--- src/rtl/clk_fail_switch_ctrl_pkg.sv ---
// Shared types and constants for the clock-failover controller.
//   state_e    : controller states (INIT, ON0, ON1, NO_CLK)
//   FAIL_CNT_W : width of the saturating automatic-failover counter
package clk_fail_switch_ctrl_pkg;

  localparam int FAIL_CNT_W = 8;

  typedef enum logic [1:0] {
    ST_INIT   = 2'd0,
    ST_ON0    = 2'd1,
    ST_ON1    = 2'd2,
    ST_NO_CLK = 2'd3
  } state_e;

endpackage

--- src/rtl/clk_fail_switch_ctrl_if.sv ---
// Control/status bundle between the failover controller and its environment
// (clock toggles, CSR layer and downstream clock mux).
//   Inputs to the controller : clk0_tgl_i, clk1_tgl_i, manual_en_i,
//                              manual_sel_i, revert_en_i
//   Outputs from controller  : select_o, clk0_ok_o, clk1_ok_o, no_clk_o,
//                              switch_pulse_o, fail_cnt_o, state_o (debug)
// Handshake: there is no valid/ready pair. Every signal is a level that is
// sampled (inputs) or updated (outputs) on each rising edge of clk_i; the
// toggle inputs are asynchronous and are synchronized inside the controller.
// modport slave is the controller, modport master is the environment.
interface clk_fail_switch_ctrl_if;
  import clk_fail_switch_ctrl_pkg::*;

  logic                  clk0_tgl_i;
  logic                  clk1_tgl_i;
  logic                  manual_en_i;
  logic                  manual_sel_i;
  logic                  revert_en_i;
  logic                  select_o;
  logic                  clk0_ok_o;
  logic                  clk1_ok_o;
  logic                  no_clk_o;
  logic                  switch_pulse_o;
  logic [FAIL_CNT_W-1:0] fail_cnt_o;
  state_e                state_o;

  modport master (
    output clk0_tgl_i, clk1_tgl_i, manual_en_i, manual_sel_i, revert_en_i,
    input  select_o, clk0_ok_o, clk1_ok_o, no_clk_o, switch_pulse_o,
           fail_cnt_o, state_o
  );

  modport slave (
    input  clk0_tgl_i, clk1_tgl_i, manual_en_i, manual_sel_i, revert_en_i,
    output select_o, clk0_ok_o, clk1_ok_o, no_clk_o, switch_pulse_o,
           fail_cnt_o, state_o
  );

endinterface

--- src/rtl/clk_fail_switch_ctrl_sync_bit.sv ---
// Single-bit multi-flop synchronizer with asynchronous active-high reset.
//   clk_i : destination clock
//   rst_i : asynchronous reset, active high (clears all stages)
//   d_i   : asynchronous input
//   q_o   : synchronized output (last stage)
module sync_bit #(
  parameter int SYNC_STAGES = 2
) (
  input  logic clk_i,
  input  logic rst_i,
  input  logic d_i,
  output logic q_o
);

  logic [SYNC_STAGES-1:0] stg_q;

  always_ff @(posedge clk_i or posedge rst_i) begin
    if (rst_i) stg_q <= '0;
    else       stg_q <= {stg_q[SYNC_STAGES-2:0], d_i};
  end

  assign q_o = stg_q[SYNC_STAGES-1];

endmodule

--- src/rtl/clk_fail_switch_ctrl.sv ---
// Clock-failover controller driving the select of a glitch-free clock mux.
// Measures toggle activity of clk0/clk1 over fixed windows of clk_i, keeps a
// health flag per clock and chooses the mux source (clk0 preferred, optional
// revert, manual override).
//   clk_i : free-running reference clock
//   rst_i : asynchronous reset, active high
//   bus   : clk_fail_switch_ctrl_if.slave (toggles, manual/revert controls,
//           select/health/no_clk/pulse/fail-count status, debug state)
module clk_fail_switch_ctrl
  import clk_fail_switch_ctrl_pkg::*;
#(
  parameter int WIN_CYC     = 1024,
  parameter int MIN_EDGES   = 4,
  parameter int HOLD_WIN    = 2,
  parameter int SYNC_STAGES = 2
) (
  input  logic                  clk_i,
  input  logic                  rst_i,
  clk_fail_switch_ctrl_if.slave bus
);

  localparam int WIN_W = $clog2(WIN_CYC);
  localparam int CNT_W = $clog2(WIN_CYC + 1);
  localparam int EW    = CNT_W + 1;
  localparam int RUN_W = $clog2(HOLD_WIN + 1);
  localparam logic [CNT_W-1:0] CNT_MAX = '1;

  logic [WIN_W-1:0] win_q;
  logic             win_end;
  logic [1:0]       tgl_raw;
  logic [1:0]       ok_flag;
  logic [1:0]       ok_nxt;

  assign win_end = (win_q == WIN_W'(WIN_CYC - 1));
  assign tgl_raw = {bus.clk1_tgl_i, bus.clk0_tgl_i};

  always_ff @(posedge clk_i or posedge rst_i) begin
    if (rst_i)        win_q <= '0;
    else if (win_end) win_q <= '0;
    else              win_q <= win_q + WIN_W'(1);
  end

  // Per-clock health monitor. The edge detector compares the synchronizer
  // output with one further delay flop, so only settled values are XORed.
  for (genvar g = 0; g < 2; g++) begin : g_mon
    logic             tgl_s;
    logic             tgl_d;
    logic             edge_det;
    logic [CNT_W-1:0] edge_cnt_q;
    logic [CNT_W:0]   edges_now;
    logic [RUN_W-1:0] run_q;
    logic [RUN_W-1:0] run_nxt;
    logic             ok_q;

    sync_bit #(.SYNC_STAGES(SYNC_STAGES)) u_sync (
      .clk_i (clk_i),
      .rst_i (rst_i),
      .d_i   (tgl_raw[g]),
      .q_o   (tgl_s)
    );

    assign edge_det  = tgl_s ^ tgl_d;
    // The window-end decision includes an edge seen in that last cycle.
    assign edges_now = {1'b0, edge_cnt_q} + {{CNT_W{1'b0}}, edge_det};

    always_comb begin
      run_nxt = '0;
      if (edges_now >= EW'(MIN_EDGES)) begin
        run_nxt = (run_q == RUN_W'(HOLD_WIN)) ? run_q : run_q + RUN_W'(1);
      end
    end

    // Health value being registered this cycle; the FSM decides on it.
    assign ok_nxt[g]  = win_end ? (run_nxt == RUN_W'(HOLD_WIN)) : ok_q;
    assign ok_flag[g] = ok_q;

    always_ff @(posedge clk_i or posedge rst_i) begin
      if (rst_i) begin
        tgl_d      <= 1'b0;
        edge_cnt_q <= '0;
        run_q      <= '0;
        ok_q       <= 1'b0;
      end else begin
        tgl_d <= tgl_s;
        if (win_end) begin
          edge_cnt_q <= '0;
          run_q      <= run_nxt;
          ok_q       <= ok_nxt[g];
        end else if (edge_det && (edge_cnt_q != CNT_MAX)) begin
          edge_cnt_q <= edge_cnt_q + CNT_W'(1);
        end
      end
    end
  end

  // Source-selection FSM
  state_e                state_q, state_d;
  logic                  sel_q, sel_d;
  logic                  pulse_q;
  logic                  count_fail;
  logic [FAIL_CNT_W-1:0] fail_q;

  always_comb begin
    state_d    = state_q;
    count_fail = 1'b0;
    if (bus.manual_en_i) begin
      // Manual selection overrides any auto result, even at window end.
      state_d = bus.manual_sel_i ? ST_ON1 : ST_ON0;
    end else if (win_end) begin
      case (state_q)
        ST_ON0: begin
          if (!ok_nxt[0]) begin
            state_d    = ok_nxt[1] ? ST_ON1 : ST_NO_CLK;
            count_fail = 1'b1;
          end
        end
        ST_ON1: begin
          // A clk1 failure counts even when revert would also pick clk0.
          if (!ok_nxt[1]) begin
            state_d    = ok_nxt[0] ? ST_ON0 : ST_NO_CLK;
            count_fail = 1'b1;
          end else if (ok_nxt[0] && bus.revert_en_i) begin
            state_d = ST_ON0;
          end
        end
        default: begin
          // INIT and NO_CLK: clk0 wins when both become usable together.
          if (ok_nxt[0])      state_d = ST_ON0;
          else if (ok_nxt[1]) state_d = ST_ON1;
        end
      endcase
    end
  end

  always_comb begin
    case (state_d)
      ST_ON1:    sel_d = 1'b1;
      ST_NO_CLK: sel_d = sel_q;
      default:   sel_d = 1'b0;
    endcase
  end

  always_ff @(posedge clk_i or posedge rst_i) begin
    if (rst_i) begin
      state_q <= ST_INIT;
      sel_q   <= 1'b0;
      pulse_q <= 1'b0;
      fail_q  <= '0;
    end else begin
      state_q <= state_d;
      sel_q   <= sel_d;
      pulse_q <= (sel_d != sel_q);
      if (count_fail && (fail_q != '1)) fail_q <= fail_q + FAIL_CNT_W'(1);
    end
  end

  assign bus.select_o       = sel_q;
  assign bus.clk0_ok_o      = ok_flag[0];
  assign bus.clk1_ok_o      = ok_flag[1];
  assign bus.no_clk_o       = (state_q == ST_NO_CLK);
  assign bus.switch_pulse_o = pulse_q;
  assign bus.fail_cnt_o     = fail_q;
  assign bus.state_o        = state_q;

endmodule
--- src/flat_wrapper.sv ---
// flat-port wrapper written by rule: the top's interface ports become plain ports
module clk_fail_switch_ctrl_flat import clk_fail_switch_ctrl_pkg::*;
#(
  parameter int WIN_CYC     = 1024,
  parameter int MIN_EDGES   = 4,
  parameter int HOLD_WIN    = 2,
  parameter int SYNC_STAGES = 2
)
  (clk_i, rst_i, bus_clk0_tgl_i, bus_clk1_tgl_i, bus_manual_en_i, bus_manual_sel_i, bus_revert_en_i, bus_select_o, bus_clk0_ok_o, bus_clk1_ok_o, bus_no_clk_o, bus_switch_pulse_o, bus_fail_cnt_o, bus_state_o);
  clk_fail_switch_ctrl_if bus_i ();
  input  logic clk_i;
  input  logic rst_i;
  input wire logic [$bits(bus_i.clk0_tgl_i)-1:0] bus_clk0_tgl_i;
  input wire logic [$bits(bus_i.clk1_tgl_i)-1:0] bus_clk1_tgl_i;
  input wire logic [$bits(bus_i.manual_en_i)-1:0] bus_manual_en_i;
  input wire logic [$bits(bus_i.manual_sel_i)-1:0] bus_manual_sel_i;
  input wire logic [$bits(bus_i.revert_en_i)-1:0] bus_revert_en_i;
  output wire logic [$bits(bus_i.select_o)-1:0] bus_select_o;
  output wire logic [$bits(bus_i.clk0_ok_o)-1:0] bus_clk0_ok_o;
  output wire logic [$bits(bus_i.clk1_ok_o)-1:0] bus_clk1_ok_o;
  output wire logic [$bits(bus_i.no_clk_o)-1:0] bus_no_clk_o;
  output wire logic [$bits(bus_i.switch_pulse_o)-1:0] bus_switch_pulse_o;
  output wire logic [$bits(bus_i.fail_cnt_o)-1:0] bus_fail_cnt_o;
  output wire logic [$bits(bus_i.state_o)-1:0] bus_state_o;
  assign bus_i.clk0_tgl_i = bus_clk0_tgl_i;
  assign bus_i.clk1_tgl_i = bus_clk1_tgl_i;
  assign bus_i.manual_en_i = bus_manual_en_i;
  assign bus_i.manual_sel_i = bus_manual_sel_i;
  assign bus_i.revert_en_i = bus_revert_en_i;
  assign bus_select_o = bus_i.select_o;
  assign bus_clk0_ok_o = bus_i.clk0_ok_o;
  assign bus_clk1_ok_o = bus_i.clk1_ok_o;
  assign bus_no_clk_o = bus_i.no_clk_o;
  assign bus_switch_pulse_o = bus_i.switch_pulse_o;
  assign bus_fail_cnt_o = bus_i.fail_cnt_o;
  assign bus_state_o = bus_i.state_o;
  clk_fail_switch_ctrl #(.WIN_CYC(WIN_CYC), .MIN_EDGES(MIN_EDGES), .HOLD_WIN(HOLD_WIN), .SYNC_STAGES(SYNC_STAGES)) u_core (.clk_i(clk_i), .rst_i(rst_i), .bus(bus_i));
endmodule
--- config.mk ---
export PLATFORM = asap7
export DESIGN_NAME = clk_fail_switch_ctrl_flat
export DESIGN_NICKNAME = d
export VERILOG_FILES = /design/src/rtl/clk_fail_switch_ctrl_pkg.sv /design/src/rtl/clk_fail_switch_ctrl_if.sv /design/src/rtl/clk_fail_switch_ctrl_sync_bit.sv /design/src/rtl/clk_fail_switch_ctrl.sv /design/src/flat_wrapper.sv
export SDC_FILE = /design/constraint.sdc
export NUM_CORES = 1
export LEC_CHECK = 0
export BUFFER_PORTS_ARGS = -buffer_cell BUFx2_ASAP7_75t_R
export CAP_MARGIN = 20
export CORE_ASPECT_RATIO = 1.2
export CORE_MARGIN = 3
export CORE_UTILIZATION = 50
export CORNER = WC
export CTS_CLUSTER_SIZE = 20
export DETAILED_ROUTE_END_ITERATION = 16
export GPL_ROUTABILITY_DRIVEN = 0
export HOLD_SLACK_MARGIN = 3.0
export PLACE_DENSITY = 0.68
export SLEW_MARGIN = 25
export SYNTH_ARGS = -nofsm -noshare
export SYNTH_HDL_FRONTEND = slang
export SYNTH_HIERARCHICAL = 1
export SYNTH_MINIMUM_KEEP_SIZE = 0
export SYNTH_SLANG_ARGS = --single-unit
--- constraint.sdc ---
# times in ps, capacitances in fF
create_clock -name clk_i -period 1603 [get_ports clk_i]
set_input_delay 0 -clock clk_i [delete_from_list [all_inputs] [get_ports clk_i]]
set_output_delay 0 -clock clk_i [all_outputs]
set_load 2 [all_outputs]
After elaboration in Yosys (flattened, before gate mapping)
Index checks and enable logic that the tools add are counted.
{ "word_totals": {"word_cells": 75, "out_inout_bits": 15, "register_bits": 56} }
{ "op_classes": {"mux": 28, "bitwise": 2, "addsub": 8, "n_reduce_logical": 6, "eq_ne": 14, "magnitude_cmp": 2} }
{ "op_table": {"columns": ["op", "n"], "rows": [
  ["$mux W11", 4],
  ["$mux W2", 13],
  ["$add A11 B1 Y12", 2],
  ["$ge A12 B3 Y1 const B", 2],
  ["$add A11 B1 Y11 const B", 2],
  ["$ne A11 B11 Y1 const B", 2],
  ["$eq A2 B2 Y1 const B", 8],
  ["$add A10 B1 Y10 const B", 1],
  ["$eq A10 B10 Y1 const B", 1],
  ["$mux W10", 1],
  ["$add A8 B1 Y8 const B", 1],
  ["$ne A8 B8 Y1 const B", 1],
  ["$mux W1", 7],
  ["$add A2 B1 Y2 const B", 2],
  ["$logic_and A1 B1 Y1", 4],
  ["$pmux W1 S2", 2],
  ["$pmux W2 S2", 1],
  ["$reduce_bool A2 Y1", 2],
  ["$eq A2 B1 Y1 const B", 1],
  ["$xor A1 B1 Y1", 2],
  ["$ne A1 B1 Y1", 1]
]} }

Depth between registers and ports, before layout
Gate-level depths: netlist of the first run.
{ "logic_depth": {"word_depth": 15, "mapped_depth": 9, "ltp_nobuf": 8} }

By module
The synthesis of the first run kept the hierarchy.
{ "modules_own_cells": {"columns": ["module", "instances", "cells_per_inst", "seq_area_each_um2", "area_each_um2"], "rows": [
  ["clk_fail_switch_ctrl", 1, 268, 19.712, 41.101],
  ["sync_bit", 2, 6, 0.758, 1.021]
]} }

Least setup slack after synthesis of the first run
Ideal clock, no wire load.
{ "synth_timing": {"path_kind": "reg-to-reg", "start": "register u_core.g_mon[0].edge_cnt_q[5]", "end": "register u_core.fail_q[6] (netlist: u_core/bus.fail_cnt_o[6])", "required_ps": 1563.9, "t_arrival_ps": 511.0, "period_less_slack_ps": 550.1, "setup_slack_ps": 1052.9, "n_path_buf": 1, "stages_incl_launch_ff": 9, "path_cell_list": "DFFASRHQNx1 -> OR5x1 -> BUFx3 -> NOR3x1 -> AOI21x1 -> OR4x2 -> AOI211x1 -> OA211x2 -> XNOR2x1"} }
{ "synth_via": {"elab_chain_len": 10} }
{ "synth_rtl": {"columns": ["item", "line_no", "text"], "rows": [
  ["start: declaration", "clk_fail_switch_ctrl.sv:49", "logic [CNT_W-1:0] edge_cnt_q;"],
  ["start signal: assignment", "clk_fail_switch_ctrl.sv:90", "edge_cnt_q <= edge_cnt_q + CNT_W'(1);"],
  ["$add A11 B1 Y12", "clk_fail_switch_ctrl.sv:64", "assign edges_now = {1'b0, edge_cnt_q} + {{CNT_W{1'b0}}, edge_det};"],
  ["$ge A12 B3 Y1", "clk_fail_switch_ctrl.sv:68", "if (edges_now >= EW'(MIN_EDGES)) begin"],
  ["$mux W2", "clk_fail_switch_ctrl.sv:68", null],
  ["$eq A2 B2 Y1", "clk_fail_switch_ctrl.sv:74", "assign ok_nxt[g] = win_end ? (run_nxt == RUN_W'(HOLD_WIN)) : ok_q;"],
  ["$mux W1", "clk_fail_switch_ctrl.sv:74", null],
  ["$mux W1", "clk_fail_switch_ctrl.sv:112", "if (!ok_nxt[0]) begin"],
  ["$pmux W1 S2", "clk_fail_switch_ctrl.sv:110", "case (state_q)"],
  ["$mux W1", "clk_fail_switch_ctrl.sv:109", "end else if (win_end) begin"],
  ["$mux W1", "clk_fail_switch_ctrl.sv:106", "if (bus.manual_en_i) begin"],
  ["$logic_and A1 B1 Y1", "clk_fail_switch_ctrl.sv:153", "if (count_fail && (fail_q != '1)) fail_q <= fail_q + FAIL_CNT_W'(1);"],
  ["end signal: assignment", "clk_fail_switch_ctrl.sv:153", null],
  ["end: declaration", "clk_fail_switch_ctrl.sv:101", "logic [FAIL_CNT_W-1:0] fail_q;"]
]} }
No other way between the ends.
A chain may end at the register's enable or synchronous reset.

Final worst setup path of the first run
{ "layout_timing": {"start": "register u_core.win_q[0]", "end": "register u_core.fail_q[6] (netlist: u_core/bus.fail_cnt_o[6])"} }
{ "layout_via": {"elab_chain_len": 7, "word_cells_on_any_way": 9, "cone_classes": "eq/ne: 1; mux: 7; reduce/logical: 1"} }
{ "layout_rtl": {"columns": ["item", "line_no", "text"], "rows": [
  ["start: declaration", "clk_fail_switch_ctrl.sv:28", "logic [WIN_W-1:0] win_q;"],
  ["start signal: assignment", "clk_fail_switch_ctrl.sv:40", "else win_q <= win_q + WIN_W'(1);"],
  ["$eq A10 B10 Y1 (*)", "clk_fail_switch_ctrl.sv:34", "assign win_end = (win_q == WIN_W'(WIN_CYC - 1));"],
  ["$mux W1", "clk_fail_switch_ctrl.sv:74", null],
  ["$mux W1, on equally long branches", "clk_fail_switch_ctrl.sv:119, clk_fail_switch_ctrl.sv:112", null],
  ["$pmux W1 S2", "clk_fail_switch_ctrl.sv:110", null],
  ["$mux W1 (*)", "clk_fail_switch_ctrl.sv:109", null],
  ["$mux W1 (*)", "clk_fail_switch_ctrl.sv:106", null],
  ["$logic_and A1 B1 Y1 (*)", "clk_fail_switch_ctrl.sv:153", null]
]} }
Every way passes the cells marked *; elsewhere a longest branch is shown, timed or not.

==> flow_summary.ini, run 1 <==
[global_routing]
grt_pass1_vias = 2560
grt_start_max_net_pins = 32
track_usage_pct = 3.79
grt_pass1_wl_mm = 1.20
overflow = 0

[routing]
routedWlPerCell_um = 1.62
drt_pass1_iterations = 4
wl_m3_um = 374
drt-m2-wl_um = 246
drtIter0Drc = 75
viasPerCell = 6.18
drt_wl_total_um = 718
drcViolationCount = 0
vias = 2746
antenna_left = 0
wl_m4_um = 75

[pwr]
ir_worst_vdd_v = 0.000421
switching_share_pct = 36.3
seqPwrFrac_pct = 50.4
p_leak_uw = 0.477
p_clk_share_pct = 19.9
power_switching_uw = 26.7
comb_power_share_pct = 29.7
p_int_uw = 46.5
power_density_nw_per_um2 = 1460

[die]
rows = 36
io_pins = 22
core_sq_um = 81.9
die_x_um = 14.5
die_h_um = 16.2
start_util_pct = 52.7
dieArea_sq_um = 234

[worst_setup_path]
worst_setup_path_end_kind = register
r2r_cells = 8
worstSetupStartpointType = register
r2r-end = u_core/bus.fail_cnt_o[6]$_DFFE_PP0P_
worstPathRequired_ps = 1666
reg2reg_slack_ps = 943
cp_max_fo = 28
arrival_ps = 723
r2r_start = u_core/win_q[0]$_DFF_PP0_
worstSetupPathType = register to register

[timing]
whs_ps = 9.81
rsz0062_at_grt = false
fin_ws_ps = 943
clock_skew_ps = 11.9
period_needed_ps = 660
clock.fmax_mhz = 1510
drv_slew = 0
tns_ps = 0
tightest_slew_ps = 212
maxSlewHeadroom_pct = 33.8
fin_crit_sh_pct = 41.2
setup_viol = 0
hold_viol_final = 0

[synth]
ys_seq_elements = 56
syn_avg_cell_area_sq_um = 0.154
synth-seq-area-share_pct = 49.2
yosysWarnings = 35
ys_async_sr_fraction_pct = 100
ys.flop_type = DFFASRHQNx1
synth_cells = 280
syn_area_sq_um = 43.1
ys_types = 36

[clock_network]
cts_tree = built
clkTransAtPathRegs_ps = 84
cts_resized = 0
cts_root_buf = BUFx2
clk_path_buf_depth = 2
insertion_delay_ps = 93
h-tree-depth = 2
cts.sinks = 56
cts_inserted_buffers = 5

[cells_and_area]
fill_cells = 410
antenna_cells = 0
syn2layout_area_growth_pct = 17.2
multi_input_area_sq_um = 19.0
drive_gt1_share_pct = 31.2
fin_nets = 378
seq_area_sq_um = 21.2

[outcome]
status = complete, no violations

[hold_path]
hold_path_depth = 6
whs_endpoint = u_core/bus.state_o[1]$_DFF_PP0_
worstHoldStart = bus_manual_en_i
min_path_type = input port to register

[placed_design]
hpwlAfterDp_um = 517
port_buffers = 21
dp_slack_ps = 960

[flow_run]
drv_cap = 0
-- critical path: stages, from the launching register on --
cell         delay, ps
DFFASRHQNx1        135
OR4x1              103
OR3x1               57
BUFx2               74
AND2x4              53
OR4x1               60
NOR2x1              46
OA211x2             61
XNOR2x1             34
-- power by group through the flow --
stage / Clock, uW / Sequential, uW / Combinational [uW]
floorplan: 0 / 36.4 / 22.2
global placement: 0 / 37.8 / 21.0
detailed placement: 0 / 37.9 / 21.1
CTS: 15.1 / 37.1 / 21.9
global route: 16.0 / 37.6 / 23.3
finish: 14.6 / 37.1 / 21.9
-- stage by stage --
stage / cells / util, % / total power, uW / instance area, sq um
finish: 444 / 61.8 / 73.7 / 50.6
CTS: 444 / 61.8 / 74.2 / 50.6
global placement: 413 / 58.6 / 58.8 / 48.0
global route: 444 / 61.8 / 76.9 / 50.6
detailed placement: 413 / 58.6 / 59.0 / 48.0
floorplan: 333 / - / 58.6 / 45.5
-- cell usage in the layout (no fill, tap or decap), types with 2 or more instances in the layout --
cell type,count
OR2x2,7
AOI211x1,2
OAI21x1,8
TIEHIx1,56
AND2x2,9
AOI21x1,4
BUFx2,51
XOR2x2,10
XNOR2x2,2
NAND2x1,14
AO21x1,7
OA21x2,12
XNOR2x1,7
OA211x2,8
NOR3x1,4
AOI22x1,2
OR5x1,2
DFFASRHQNx1,56
OR3x1,24
NOR2x1,15
INVx1,25
INVx3,6
AO22x1,2
AND4x1,3
AND3x1,14
OR4x1,10
-- registers in the layout, summed over array words and instances, names as in the netlist --
signal,cells
u_core/g_mon.edge_cnt_q,22
u_core/g_mon.run_q,4
u_core/g_mon.tgl_d,2
u_core/bus.clk0_ok_o,1
u_core/bus.select_o,1
u_core/g_mon.u_sync/stg_q,4
u_core/bus.clk1_ok_o,1
u_core/bus.switch_pulse_o,1
u_core/win_q,10
u_core/bus.state_o,2
u_core/bus.fail_cnt_o,8
-- area by class of cell --
type | instances | area share [%]
clock buffers | 5 | 0.721
clock inverters | 3 | 1.04
inverters | 32 | 3.14
multi-input cells | 174 | 37.5
flip-flops and latches | 56 | 42.0
well taps | 72 | 4.15
tie cells | 56 | 4.84
repair buffers | 46 | 6.63
-- timing repair --
action | CTS | global route
hold buffers | 23 | 0
endpoints found under the hold margin | 40 | 0
setup buffers | 0 | 0
-- cell families (layout without fill, tap and decap cells) --
logic type	count (synthesis)	in the layout	share of synthesized area [%]
AO/OA/AOI/OAI	49	49	13.4
AND/OR/NAND/NOR	106	106	23.3
buffers and inverters	47	86	6.56
XOR/XNOR	19	19	7.30
other	3	56	0.304
flip-flops	56	56	49.2
-- cell usage after synthesis (all sizes together) (2+ instances only) --
cell type,number,area (sq um)
BUF,15,1.25
AOI22,2,0.292
AND2,10,0.933
OR3,24,2.10
NAND2,14,1.22
XNOR2,9,1.55
AO21,8,0.714
AOI211,2,0.350
AND4,3,0.306
XOR2,10,1.60
OR4,11,1.14
OR2,7,0.612
OAI21,8,0.933
AND3,14,1.22
AO22,2,0.262
OR5,2,0.233
OA211,8,0.933
TIEHI,3,0.131
OA21,12,1.22
INV,32,1.57
NOR3,4,0.642
NOR2,16,1.46
DFFASRHQN,56,21.2
AOI21,4,0.467
-- metal layers --
layer / track usage [%] / part of all wire (%) / up-vias
M7: 0 / 0 / -
M3: 7.95 / 52 / 135
M4: 1.80 / 10 / 17
M1: - / - / 1048
M2: 7.53 / 34 / 1546
M6: 0 / 0 / 0
M5: 1.08 / 3.1 / 0
-- worst max-delay path by stage --
stage                                               from                                    to  cells past startpoint
2_1_floorplan  u_core/g_mon[0].edge_cnt_q[5]$_DFFE_PP0P_  u_core/bus.fail_cnt_o[6]$_DFFE_PP0P_                      8
3_3_place_gp                   u_core/win_q[0]$_DFF_PP0_  u_core/bus.fail_cnt_o[6]$_DFFE_PP0P_                      8
3_5_place_dp                   u_core/win_q[0]$_DFF_PP0_  u_core/bus.fail_cnt_o[6]$_DFFE_PP0P_                      8
4_1_cts                        u_core/win_q[0]$_DFF_PP0_  u_core/bus.fail_cnt_o[6]$_DFFE_PP0P_                      8
5_1_grt                        u_core/win_q[0]$_DFF_PP0_  u_core/bus.fail_cnt_o[6]$_DFFE_PP0P_                      8
6_report                       u_core/win_q[0]$_DFF_PP0_  u_core/bus.fail_cnt_o[6]$_DFFE_PP0P_                      8
(Power assumes the default switching activity.)
==> inputs of run 2 (changes only) <==
--- a/config.mk
+++ b/config.mk
@@ -15,7 +15,7 @@
 export DETAILED_ROUTE_END_ITERATION = 16
 export GPL_ROUTABILITY_DRIVEN = 0
 export HOLD_SLACK_MARGIN = 3.0
-export PLACE_DENSITY = 0.68
+export PLACE_DENSITY = 0.7
 export SLEW_MARGIN = 25
 export SYNTH_ARGS = -nofsm -noshare
 export SYNTH_HDL_FRONTEND = slang
==> constraint.sdc (replaced) <==
# times in ps, capacitances in fF
create_clock -name clk_i -period 605 [get_ports clk_i]
set_input_delay 0 -clock clk_i [delete_from_list [all_inputs] [get_ports clk_i]]
set_output_delay 0 -clock clk_i [all_outputs]
set_load 2 [all_outputs]
==> run 2 against run 1 <==
  * Routed wire length decreased by 0.56%
  * Sequential power increased to 2.5 times the previous value
  * Critical path depth decreased by 1
  * Clock power increased by 150%
  * Via count increased by 0.76%
  * Register-to-register slack got worse by 920 ps
  * Cell area increased by 1.0%
  * Cell count increased by 2.5%
  * Critical endpoint unchanged
  * Largest power group unchanged
  * Highest routed layer unchanged
==> flow_summary.ini, run 2 (synthesis gave the netlist of run 1 again) <==
[outcome]
status = complete, no violations

[global_routing]
overflow = 0
grt_pass1_vias = 2648
track_usage_pct = 3.85
grt_pass1_wl_mm = 1.24
grt_start_max_net_pins = 39

[pwr]
comb_power_share_pct = 33.5
switching_share_pct = 35.9
power_switching_uw = 70.0
p_int_uw = 124
ir_worst_vdd_v = 0.00109
p_leak_uw = 0.493
seqPwrFrac_pct = 48.1
p_clk_share_pct = 18.4
power_density_nw_per_um2 = 3820

[placed_design]
port_buffers = 21
place_area_sq_um = 48.9
hpwlAfterDp_um = 540

[routing]
vias = 2767
drcViolationCount = 0
drt_pass1_iterations = 4
drtIter0Drc = 50
antenna_left = 0
drt_wl_total_um = 714
viasPerCell = 6.08
routedWlPerCell_um = 1.57

[cells_and_area]
drive_gt1_share_pct = 33.2
final_cell_mix = 62 x BUFx2, 56 x DFFASRHQNx1, 56 x TIEHIx1
antenna_cells = 0
multi_input_area_sq_um = 19.0
largest_register = u_core/g_mon.edge_cnt_q
syn2layout_area_growth_pct = 18.4
final_core_util_pct = 62.4
final_cell_area_sq_um = 51.1
layout_commonest_cell = BUFx2
largest_reg_flops = 22
seq_area_sq_um = 21.2
fin_nets = 389
fill_cells = 429

[clock_network]
clk_path_buf_depth = 2
hold_buffers = 22
postCtsSetupRepairBufs = 0
cts_tree = built
cts_root_buf = BUFx2
clkTransAtPathRegs_ps = 78
insertion_delay_ps = 89
cts_inserted_buffers = 5
cts.sinks = 56
h-tree-depth = 2
cts_resized = 0

[worst_setup_path]
slowest_stage = DFFASRHQNx1
cp_cell_sequence = OR5x1, NOR3x1, AOI21x1, OR4x2, AOI211x1, OA211x2, XNOR2x1
reg2reg_slack_ps = 18
worstPathRequired_ps = 665
endpoint = u_core/bus.fail_cnt_o[6]$_DFFE_PP0P_
arrival_ps = 646
worstSetupStartpointType = register
r2r_cells = 7
r2r_start = u_core/g_mon[0].edge_cnt_q[7]$_DFFE_PP0P_
r2r-end = u_core/bus.fail_cnt_o[6]$_DFFE_PP0P_
cp_max_fo = 7
crit_path_max_incr_delay_ps = 126
crit_start = u_core/g_mon[0].edge_cnt_q[7]$_DFFE_PP0P_
worstSetupPathType = register to register
worst_setup_path_end_kind = register

[die]
rows = 36
die_h_um = 16.2
die_x_um = 14.5
core_sq_um = 81.9
dieArea_sq_um = 234
start_util_pct = 52.7
io_pins = 22

[flow_run]
drv_cap = 0

[timing]
fin_crit_sh_pct = 97.0
clock_skew_ps = 10.2
hold_viol_final = 0
tns_ps = 0
clock.fmax_mhz = 1700
period_needed_ps = 587
tightest_slew_ps = 173
drv_slew = 0
setup_viol = 0
whs_ps = 11.5
maxSlewHeadroom_pct = 45.9
rsz0062_at_grt = false

[hold_path]
min_path_type = input port to async pin
## run 2: cell count changes in the layout (fill, tap and decap cells not counted), sizes merged
cell,previous run,this run
INV,34,35
BUF,51,62
CKINVDC,1,0
## run 2: area by class of cell
cell class,instances,share of cell area [%]
flip-flops and latches,56,41.6
multi-input cells,174,37.1
repair buffers,57,8.14
tie cells,56,4.80
well taps,72,4.11
inverters,32,3.14
clock buffers,5,0.714
clock inverters,3,0.428
## run 2: metrics by stage
stage               worst slack, ps  power (uW)  cells
floorplan                      54.9         155    333
global placement               48.0         159    425
detailed placement             39.1         159    425
CTS                            21.7         195    455
global route                   3.09         203    455
finish                         18.2         195    455
## run 2: routing by layer
metal | track usage [%] | vias to the layer above | routed length (um)
M1 | - | 1068 | -
M2 | 7.95 | 1564 | 254
M3 | 8.08 | 113 | 380
M4 | 1.47 | 22 | 51
M5 | 1.15 | 0 | 28
M6 | 0 | 0 | 0
M7 | 0 | - | 0
## run 2: worst min path at each step
stage / from / endpoint / cells after the start
after global placement: bus_clk0_tgl_i / u_core/g_mon[0].u_sync/stg_q[0]$_DFF_PP0_ / 1
after global routing: rst_i / u_core/g_mon[0].u_sync/stg_q[0]$_DFF_PP0_ / 6
final: rst_i / u_core/g_mon[0].u_sync/stg_q[0]$_DFF_PP0_ / 6
after CTS: rst_i / u_core/g_mon[0].u_sync/stg_q[0]$_DFF_PP0_ / 6
after detailed placement: bus_clk1_tgl_i / u_core/g_mon[1].u_sync/stg_q[0]$_DFF_PP0_ / 1
after floorplan: rst_i / u_core/g_mon[0].u_sync/stg_q[0]$_DFF_PP0_ / 1
## run 2: power groups by stage
| stage | Combinational, uW | Sequential [uW] | Clock, uW |
|---|---|---|---|
| after floorplan | 58.2 | 96.3 | 0 |
| after global placement | 62.5 | 96.2 | 0 |
| after detailed placement | 62.9 | 96.0 | 0 |
| after CTS | 65.1 | 94.0 | 36.1 |
| after global routing | 68.8 | 95.3 | 38.6 |
| final | 65.3 | 93.9 | 35.8 |
## run 2: worst max-delay path, delay by kind of cell (launching register included)
family	cells	cell delay (ps)
AO/OA/AOI/OAI	3	158
XOR/XNOR	1	34
flip-flops	1	126
AND/OR/NAND/NOR	3	236
==> inputs of run 3 (changes only) <==
--- a/config.mk
+++ b/config.mk
@@ -5,6 +5,7 @@
 export SDC_FILE = /design/constraint.sdc
 export NUM_CORES = 1
 export LEC_CHECK = 0
+export ABC_AREA = 1
 export BUFFER_PORTS_ARGS = -buffer_cell BUFx2_ASAP7_75t_R
 export CAP_MARGIN = 20
 export CORE_ASPECT_RATIO = 1.2
@@ -15,7 +16,7 @@
 export DETAILED_ROUTE_END_ITERATION = 16
 export GPL_ROUTABILITY_DRIVEN = 0
 export HOLD_SLACK_MARGIN = 3.0
-export PLACE_DENSITY = 0.7
+export PLACE_DENSITY = 0.68
 export SLEW_MARGIN = 25
 export SYNTH_ARGS = -nofsm -noshare
 export SYNTH_HDL_FRONTEND = slang
==> constraint.sdc (replaced) <==
# times in ps, capacitances in fF
create_clock -name clk_i -period 677 [get_ports clk_i]
set_input_delay 0 -clock clk_i [delete_from_list [all_inputs] [get_ports clk_i]]
set_output_delay 0 -clock clk_i [all_outputs]
set_load 2 [all_outputs]
==> run 3 against run 2 <==
  * First-iteration DRC count increased by 16%
  * Sequential power down 8.9%
  * Combinational power grew 0.8%
  * Critical endpoint is now u_core/bus.fail_cnt_o[0]$_DFFE_PP0P_
==> flow_summary.ini, run 3 <==
[synth]
synth_top_area_share_pct = 43.4
syn_avg_cell_area_sq_um = 0.143
ys_async_sr_fraction_pct = 100
syn_area_sq_um = 48.9
ys_seq_elements = 56
synth-seq-area-share_pct = 43.4
yosysMostFrequentCell = DFFASRHQNx1
yosys-top-cells-count = 56 x DFFASRHQNx1, 49 x INVx1, 38 x NOR2x1
synth_cells = 341
yosysWarnings = 35
synth_top_area_cell = DFFASRHQNx1
ys_types = 30
synth.area.top_cells = DFFASRHQNx1 43%, NOR2x1 6.8%, XOR2x2 5.9%
ys.flop_type = DFFASRHQNx1

[worst_setup_path]
arrival_ps = 696
worstSetupPathType = register to register
r2r_cells = 13
r2r-end = u_core/bus.fail_cnt_o[0]$_DFFE_PP0P_
worstPathRequired_ps = 740
worst_setup_path_end_kind = register
worstSetupStartpointType = register
reg2reg_slack_ps = 43
cp_max_fo = 12
r2r_start = u_core/g_mon[0].edge_cnt_q[2]$_DFFE_PP0P_

[cells_and_area]
largest_register = u_core/g_mon.edge_cnt_q
drive_gt1_share_pct = 31.7
fill_cells = 528
final_core_util_pct = 60.3
largest_reg_flops = 22
antenna_cells = 0
syn2layout_area_growth_pct = 16.5
final_cell_mix = 56 x DFFASRHQNx1, 56 x TIEHIx1, 53 x BUFx2
fin_nets = 444

[routing]
drt_pass1_iterations = 4
antenna_left = 0
drtIter0Drc = 58
vias = 2962
viasPerCell = 5.74
drt_wl_total_um = 755
drcViolationCount = 0
routedWlPerCell_um = 1.46

[clock_network]
insertion_delay_ps = 91
clkTransAtPathRegs_ps = 72
h-tree-depth = 2
cts_inserted_buffers = 5
cts_resized = 0
clk_path_buf_depth = 2
cts.sinks = 56
cts_root_buf = BUFx2
cts_tree = built

[global_routing]
grt_start_max_net_pins = 35
grt_pass1_wl_mm = 1.30
track_usage_pct = 3.80
grt_pass1_vias = 2899
overflow = 0

[placed_design]
port_buffers = 21
dp_slack_ps = 59.0
hpwlAfterDp_um = 595

[die]
core_sq_um = 94.4
die_h_um = 16.8
start_util_pct = 51.8
io_pins = 22
rows = 39
die_x_um = 15.0
dieArea_sq_um = 253

[hold_path]
min_path_type = input port to register
whs_endpoint = u_core/bus.fail_cnt_o[1]$_DFFE_PP0P_
worstHoldStart = bus_manual_en_i
hold_path_depth = 5

[timing]
clock.fmax_mhz = 1580
rsz0062_at_grt = false
drv_slew = 0
clock_skew_ps = 12.0
tns_ps = 0
setup_viol = 0
fin_ws_ps = 43.2
period_needed_ps = 634
fin_crit_sh_pct = 93.6
tightest_slew_ps = 146
hold_viol_final = 0
maxSlewHeadroom_pct = 54.2

[pwr]
power_density_nw_per_um2 = 3410
p_leak_uw = 0.574
ir_worst_vdd_v = 0.00126

[flow_run]
drv_cap = 0

[outcome]
status = complete, no violations
-- run 3: cell count changes after synthesis, sizes merged, moves of 6 or more --
cell	change
INV	+31
NOR2	+25
OR3	-22
NAND2	+20
AOI21	+11
OR4	-11
NAND3	+8
OAI21	+8
XOR2	+8
OR2	-7
AND2	+6
XNOR2	-6
-- run 3: metal layers --
| metal | up-vias | routed length, um | global-route usage (%) |
|---|---|---|---|
| M6 | 0 | 0 | 0 |
| M5 | 0 | 27 | 1.24 |
| M7 | - | 0 | 0 |
| M2 | 1676 | 266 | 7.01 |
| M1 | 1186 | - | - |
| M3 | 77 | 412 | 8.54 |
| M4 | 23 | 49 | 1.54 |
-- run 3: through the flow --
stage | hold slack [ps] | std cells | total power, uW | area, sq um
after global placement | 6.83 | 483 | 151 | 54.0
after global routing | 3.94 | 516 | 202 | 57.0
after detailed placement | 7.00 | 483 | 151 | 54.0
after floorplan | -23.4 | 394 | 150 | 51.2
after CTS | 7.55 | 514 | 195 | 56.6
final | 12.0 | 516 | 194 | 57.0
-- run 3: layout make-up --
cell class,instances,area (sq um),share of cell area (%)
Sequential cell,56,21.2,37.3
Timing Repair Buffer,50,3.85,6.76
Tap cell,78,2.27,3.99
Tie cell,56,2.45,4.30
Multi-Input combinational cell,205,23.1,40.6
Clock buffer,8,0.948,1.66
Inverter,63,3.08,5.40
-- run 3: report_power, final --
group	total, uW	switching (uW)	internal [uW]
clock	43.0	23.4	19.6
sequential	85.5	13.3	72.1
combinational	65.8	34.9	30.4
total	194	71.6	122
-- run 3: critical path, stage by stage (launching register included) --
cell         delay, ps
DFFASRHQNx1        145
NOR2x1              51
NAND2x1             47
NOR2x2              31
NAND2x1             25
NAND2x1             18
NAND2x1             22
NOR2x1              26
AOI21x1             34
OAI21x1             31
INVx3               18
OAI21x1             24
NAND2x2             78
XOR2x2              56
-- run 3: kinds of logic after synthesis --
group                     count (synthesis)  synth area share [%]
and+or+nand+nor                         124                  26.3
AOI/OAI and AO/OA                        60                  14.1
buffers and inverters                    77                  9.00
other                                     3                 0.268
xor gates and xnor gates                 21                  6.89
DFF                                      56                  43.4
-- run 3: worst max path at each step --
stage | end | from | slack, ps | cells past startpoint
6_report | u_core/bus.fail_cnt_o[0]$_DFFE_PP0P_ | u_core/g_mon[0].edge_cnt_q[2]$_DFFE_PP0P_ | 43 | 13
5_1_grt | u_core/bus.switch_pulse_o$_DFF_PP0_ | u_core/win_q[0]$_DFF_PP0_ | 10 | 14
4_1_cts | u_core/bus.switch_pulse_o$_DFF_PP0_ | u_core/win_q[0]$_DFF_PP0_ | 40 | 14
3_5_place_dp | u_core/bus.fail_cnt_o[0]$_DFFE_PP0P_ | u_core/g_mon[0].edge_cnt_q[2]$_DFFE_PP0P_ | 59 | 13
3_3_place_gp | u_core/bus.fail_cnt_o[0]$_DFFE_PP0P_ | u_core/g_mon[0].edge_cnt_q[2]$_DFFE_PP0P_ | 68 | 13
2_1_floorplan | u_core/bus.fail_cnt_o[2]$_DFFE_PP0P_ | u_core/g_mon[0].edge_cnt_q[1]$_DFFE_PP0P_ | 127 | 15
-- run 3: timing repair --
item | CTS | global route
hold endpoints to repair | 47 | 0
hold buffers | 23 | 0
setup buffers | 0 | 0
